File: src/rtl/serial_magnitude_cmp.sv
// Multi-cycle MSB-first magnitude comparator, DIGIT bits per cycle, start/busy/done handshake.
// Define SIGNED_CMP_EN to compare the operands as two's complement instead of unsigned.
module serial_magnitude_cmp #(
   parameter int WIDTH = 8,
   parameter int DIGIT = 2
) (
   input  logic             in_clk,
   input  logic             in_reset,
   input  logic             in_start,
   input  logic [WIDTH-1:0] in_a,
   input  logic [WIDTH-1:0] in_b,
   input  logic [2:0]       in_mode,
   output logic             out_busy,
   output logic             out_done,
   output logic             out_s,
   output logic             out_lt,
   output logic             out_gt,
   output logic             out_eq
);
   localparam int NDIG  = WIDTH / DIGIT;
   localparam int CNT_W = (NDIG > 1) ? $clog2(NDIG) : 1;

   typedef enum logic [1:0] {S_IDLE, S_SCAN, S_DONE} state_t;

   state_t             r_state;
   state_t             w_state_nxt;
   logic [WIDTH-1:0]   r_a;
   logic [WIDTH-1:0]   r_b;
   logic [2:0]         r_mode;
   logic [CNT_W-1:0]   r_cnt;
   logic               r_s;
   logic               r_lt;
   logic               r_gt;
   logic               r_eq;

   logic [DIGIT-1:0]   w_da;
   logic [DIGIT-1:0]   w_db;
   logic               w_decide;
   logic               w_lt;
   logic               w_gt;
   logic               w_eq;

   function automatic logic f_select(input logic [2:0] mode, input logic lt,
                                     input logic gt, input logic eq);
      case (mode)
         3'd0:    f_select = lt;
         3'd1:    f_select = gt;
         3'd2:    f_select = eq;
         3'd3:    f_select = ~eq;
         3'd4:    f_select = lt | eq;
         3'd5:    f_select = gt | eq;
         default: f_select = 1'b0;
      endcase
   endfunction

   assign w_da = DIGIT'(r_a >> (int'(r_cnt) * DIGIT));
   assign w_db = DIGIT'(r_b >> (int'(r_cnt) * DIGIT));

   // Digit decision: first differing digit (or sign mismatch on the first digit) ends the scan.
   always_comb begin
      w_decide = 1'b0;
      w_lt     = 1'b0;
      w_gt     = 1'b0;
      w_eq     = 1'b0;
`ifdef SIGNED_CMP_EN
      if ((r_cnt == CNT_W'(NDIG - 1)) && (r_a[WIDTH-1] != r_b[WIDTH-1])) begin
         w_decide = 1'b1;
         w_lt     = r_a[WIDTH-1];
         w_gt     = r_b[WIDTH-1];
      end else
`endif
      if (w_da != w_db) begin
         w_decide = 1'b1;
         w_lt     = (w_da < w_db);
         w_gt     = (w_da > w_db);
      end else if (r_cnt == '0) begin
         w_decide = 1'b1;
         w_eq     = 1'b1;
      end
   end

   always_comb begin
      w_state_nxt = r_state;
      case (r_state)
         S_IDLE:  if (in_start) w_state_nxt = S_SCAN;
         S_SCAN:  if (w_decide) w_state_nxt = S_DONE;
         S_DONE:  w_state_nxt = in_start ? S_SCAN : S_IDLE;
         default: w_state_nxt = S_IDLE;
      endcase
   end

   always_ff @(posedge in_clk or posedge in_reset) begin
      if (in_reset) r_state <= S_IDLE;
      else          r_state <= w_state_nxt;
   end

   always_ff @(posedge in_clk or posedge in_reset) begin
      if (in_reset) begin
         r_a    <= '0;
         r_b    <= '0;
         r_mode <= '0;
         r_cnt  <= '0;
         r_s    <= 1'b0;
         r_lt   <= 1'b0;
         r_gt   <= 1'b0;
         r_eq   <= 1'b0;
      end else if (r_state == S_SCAN) begin
         if (w_decide) begin
            r_lt <= w_lt;
            r_gt <= w_gt;
            r_eq <= w_eq;
            r_s  <= f_select(r_mode, w_lt, w_gt, w_eq);
         end else begin
            r_cnt <= r_cnt - 1'b1;
         end
      end else if (in_start) begin
         r_a    <= in_a;
         r_b    <= in_b;
         r_mode <= in_mode;
         r_cnt  <= CNT_W'(NDIG - 1);
      end
   end

   assign out_busy = (r_state == S_SCAN);
   assign out_done = (r_state == S_DONE);
   assign out_s    = r_s;
   assign out_lt   = r_lt;
   assign out_gt   = r_gt;
   assign out_eq   = r_eq;
endmodule
File: config.mk
export PLATFORM = ihp-sg13g2
export DESIGN_NAME = serial_magnitude_cmp
export DESIGN_NICKNAME = d
export VERILOG_FILES = /design/src/rtl/serial_magnitude_cmp.sv
export SDC_FILE = /design/constraint.sdc
export NUM_CORES = 1
export LEC_CHECK = 0
export ABC_AREA = 1
export BUFFER_PORTS_ARGS = -buffer_cell sg13g2_buf_2
export CAP_MARGIN = 15
export CORE_UTILIZATION = 50
export DETAILED_ROUTE_END_ITERATION = 6
export GPL_ROUTABILITY_DRIVEN = 0
export PLACE_DENSITY = 0.77
export SYNTH_ARGS = -nofsm -noshare
export SYNTH_HDL_FRONTEND = slang
export SYNTH_SLANG_ARGS = --single-unit
File: constraint.sdc
create_clock -name in_clk -period 1.05 [get_ports in_clk]
set_input_delay 0.0525 -clock in_clk [delete_from_list [all_inputs] [get_ports in_clk]]
set_output_delay 0.0525 -clock in_clk [all_outputs]
set_load 0.03 [all_outputs]
Yosys cells after proc, flatten, opt, wreduce, memory -nomap -nowiden. Index checks and enable logic that the tools add are counted.

Bits of input ports: 22. Logic and storage cells: 50. Bits in registers: 27. Output and inout bits: 6.

Mux-type cells: 13. Equal/unequal tests: 11. Bitwise logic cells: 4. Add/subtract/negate cells: 1. Shift-type cells: 2. $lt $le $gt $ge: 2. Reduce and logical (&&, ||, !) cells: 8.

Operators by type and width (number): $shr A8 B3 Y2 (2); $mux W2 (5); $reduce_and A2 Y1 (4); $eq A3 B2 Y1 const B (2); $eq A3 B3 Y1 const B (2); $mux W1 (6); $pmux W1 S6 (1); $pmux W2 S3 (1); $logic_not A2 Y1 (2); $ne A2 B2 Y1 const B (2); $eq A3 B1 Y1 const B (1); $logic_not A3 Y1 (1); $eq A2 B1 Y1 const B (1); $eq A2 B2 Y1 const B (1); $gt A2 B2 Y1 (1); $lt A2 B2 Y1 (1); $ne A2 B1 Y1 const B (1); $ne A2 B2 Y1 (1); $not A1 Y1 (2); $or A1 B1 Y1 (2); $reduce_bool A2 Y1 (1); $sub A2 B1 Y2 const B (1).

Logic depth before layout (Yosys ltp).
Depth in word-level cells: 5. Depth in mapped cells: 15.

Worst setup path after synthesis. OpenSTA, ideal clock, no wires.

Kind: flip-flop to flip-flop. Start: reg r_cnt[0]. End: reg r_cnt[0]. Data arrival time: 0.999 ns. Stages on the path, launching flop included: 11. Slack: -0.065 ns. Data required time: 0.933 ns. Library setup time: 0.117 ns. Cells stage by stage: dfrbpq_1 buf_16 nor2_2 nor3_1 nor2_1 nand2_2 nand2_2 nor2_2 nand3b_1 a21oi_2 a21o_1.

Word-level cells in the longest chain between the ends: 5. Elaborated cells on any way between the ends: 11.

RTL lines: start, declared (RTL line 30) `logic [CNT_W-1:0] r_cnt;`; start signal, assigned (RTL line 114) `r_cnt <= r_cnt - 1'b1;`; start signal, assigned (RTL line 120) `r_cnt <= CNT_W'(NDIG - 1);`; $shr A8 B3 Y2 (tied with other cells) (RTL line 56) `assign w_da = DIGIT'(r_a >> (int'(r_cnt) * DIGIT));`; $ne A2 B2 Y1 / $mux W1 (equally long branches) (RTL line 72, 76); $mux W1 (RTL line 72) `if (w_da != w_db) begin`; $ne A2 B2 Y1 (no source line); $reduce_and A2 Y1 (no source line).

Several ways; a longest one is shown, not always the timed one. The select of a mux whose other input is x is not followed. A chain may end at the register's enable or synchronous reset.

Worst setup path in the final report.
Start: reg r_cnt[0]. End: reg r_s, in the netlist out_s.

Word-level cells in the longest chain between the ends: 5. Elaborated cells on any way between the ends: 16.

RTL lines: $shr A8 B3 Y2 (tied with other cells) (RTL line 56); $gt A2 B2 Y1 (tied with other cells) (RTL line 75) `w_gt = (w_da > w_db);`; $mux W1 (RTL line 72); $or A1 B1 Y1 (tied with other cells) (RTL line 51) `3'd5: f_select = gt | eq;`; $pmux W1 S6 (RTL line 45) `case (mode)`; end signal, assigned (RTL line 112) `r_s <= f_select(r_mode, w_lt, w_gt, w_eq);`; end, declared (RTL line 31) `logic r_s;`.

Several ways; a longest one is shown, not always the timed one.

==> metrics.txt <==
synth top area cells=dfrbpq_1 51%, mux2_1 12%, nand2_1 10%, nand2_2 5.9%, nand3_1 3.2%; Synth area leader=dfrbpq_1; Synth Register Bits=27; drt via density=around 5.4; fin cells=212; Avg Inst Size Synth=17.22 sq um; clock sink count=27; drt initial violations=53; Post-Place Worst Slack=-0.1750 ns; Worst VDD drop=13,170 uV; Synth Cell Area=between 0.002 and 0.003 sq mm; worst skew pair latency=0.19 ns; Worst Hold Class=in2reg; GRT Total Usage=5.832%; Slew Limit Fails=0; crit path DAT=1.35 ns; top post-synthesis cells by count=37 x nand2_1, 27 x dfrbpq_1, 17 x mux2_1, 14 x nand2_2, 11 x nor2_1; maximum clock rate=791.6 MHz; # H-tree levels=2; layout cell share with drive strength beyond 1=roughly a third; hpwl dp=3.542 mm; Chip Height=106.9 microns; Max Cap Viol=0; antenna violations before repair=0; detailed-route via count=roughly 1.1k; area delta synth->final=21.00%; post-synth top area share=51.19%; worst setup margin=-0.2133 ns; multi-input logic area=0.001143 sq mm; TritonRoute pass-1 iters=4; status=complete, but fails checks; Reg clk slew, reported paths=0.05 ns; maximum fanout along the worst path=7; Mapped Cells=150; YS warnings=1; CORE AREA=0.004866 sq mm; Row Count=18; n_diodes=0; data required time of the worst path=1.13 ns; Cell variety after synth=22; antenna-violating nets left=0; CTS Buf Count=5; unrepaired setup endpoints after global routing=true; # port buffers=27; failing checks=setup timing; ys flop type=dfrbpq_1; vias in the first global route=1,202; Synthesized Nets=172; worst-margin pin slew=~0.24 ns; Wirelength per Cell=approximately 22 microns; placed cells=198; LEAKAGE=124.0 nW; tap cells=0; max-fanout violation count=0; CTS tree=done; first-pass GRT wire length=7.192 mm; hold_buf cts=0; Reg area=0.001326 sq mm; Fin. Hold Viols=0; Residual DRC=0; Cell Pwr Density=1450 mW/mm^2; final worst-path cycle share=120.3%; starting density of the core=53.09%; final core utilization=64.24%; crit path capture type=register; Slew HR=90.45%; Detailed Route WL=4.596 mm; Clock Tree Buf Depth=2; setup violators final=8; io pins=28; sequential area share after synthesis=51.19%; path type of the worst setup path=reg2reg; count leader, synth=nand2_1; Tmin final=1.263 ns; die width=106.9 microns; fillers=roughly 270; Root Driver=buf_4; CP Launch Type=register; clk_skew=about 0.0042 ns; setup TNS=-1.511 ns; pin count of the biggest net entering global routing=9; total gr overflow=0; Die Area=0.01142 sq mm; Nets=233; worst reg-to-reg setup slack=-0.21 ns
-- layout make-up --
type / instances / share of cell area [%]
clock inverter: 1 / 0.1741
sequential: 27 / 42.43
clock buffer: 7 / 2.786
inverter: 9 / 2.205
multi-input combinational: 110 / 36.56
timing repair buffer: 58 / 15.84
-- placed cells by master, fill, tap and decap left out --
| cell | instances |
|---|---|
| nor2b_1 | 5 |
| nor2_2 | 4 |
| dfrbpq_1 | 25 |
| buf_4 | 5 |
| nand3b_1 | 1 |
| nor2_1 | 9 |
| o21ai_1 | 5 |
| mux2_1 | 17 |
| inv_4 | 1 |
| a21oi_1 | 3 |
| nor3_2 | 1 |
| a21oi_2 | 1 |
| buf_1 | 27 |
| nand2_1 | 32 |
| nand2_2 | 19 |
| a21o_1 | 1 |
| nor2b_2 | 1 |
| inv_1 | 7 |
| nand2b_1 | 2 |
| buf_2 | 32 |
| dfrbpq_2 | 2 |
| nand3_1 | 9 |
| inv_2 | 1 |
| buf_8 | 1 |
| inv_8 | 1 |
-- path summary, 6_finish.rpt --
check,startpoint,end,depth (start not counted)
worst max-delay path,r_cnt[0]$_DFFE_PP0P_,out_s$_DFFE_PP0P_,14
worst min-delay path,in_mode[0],r_mode[0]$_DFFE_PP0P_,3
worst max register to register,r_cnt[0]$_DFFE_PP0P_,out_s$_DFFE_PP0P_,14
worst min register to register,out_eq$_DFFE_PP0P_,out_eq$_DFFE_PP0P_,2
max in group asynchronous,in_reset,r_a[3]$_DFFE_PP0P_,3
min in group asynchronous,in_reset,r_b[5]$_DFFE_PP0P_,2
-- layer usage --
layer   share of wire [%]  routed length [microns]  global-route usage [%]  vias to the layer above
Metal3                 40                     1816                   8.635                       25
Metal1                  -                        -                       -                      631
Metal2                 58                     2654                   15.55                      491
Metal5                  0                        0                       0                        -
Metal4                2.7                      126                       0                        0
-- registers in the layout (all words and copies together), names as in the netlist --
name,count
out_lt,1
out_gt,1
r_state,2
r_a,8
out_eq,1
r_mode,3
r_cnt,2
r_b,8
out_s,1
-- power breakdown --
| group | switching (W) | internal [W] |
|---|---|---|
| Clock | 0.000207 | 0.000200 |
| Sequential | 0.000198 | 0.00200 |
| Combinational | 0.00103 | 0.000894 |
-- repair_timing --
action | CTS | global route
endpoints found under the setup margin | 8 | 8
gates resized for setup | 8 | 4
pin swaps | 10 | 6
setup buffers | 4 | 2
hold endpoints to repair | 0 | 0
-- worst max-delay path, cell delays in order (launching register included) --
cell and delay, ns:
dfrbpq_2 0.23, buf_1 0.09, nor2_2 0.08, nor2_2 0.04, nand2b_1 0.05, nand2_2 0.06, nand2_2 0.04, nand2_2 0.07
nor2_2 0.10, buf_1 0.09, nand2b_1 0.07, nand2_2 0.10, inv_2 0.05, nand2_1 0.04, nand2_1 0.04
-- stage by stage --
stage	power (W)	instance area [sq um]	hold slack [ns]
3_5_place_dp	0.003930	2950	0.2314
5_1_grt	0.004798	3126	0.01928
6_report	0.004533	3126	0.03101
3_3_place_gp	0.003848	2950	0.2310
2_1_floorplan	0.003469	2586	0.1552
4_1_cts	0.004469	3101	0.02432
-- cells by family after synthesis --
logic type | count (synthesis) | synth area share [%]
AOI/OAI and AO/OA | 10 | 3.862
buffers and inverters | 13 | 5.829
and+or+nand+nor | 83 | 27.18
muxes | 17 | 11.94
DFF | 27 | 51.19
(Power assumes the default switching activity.)
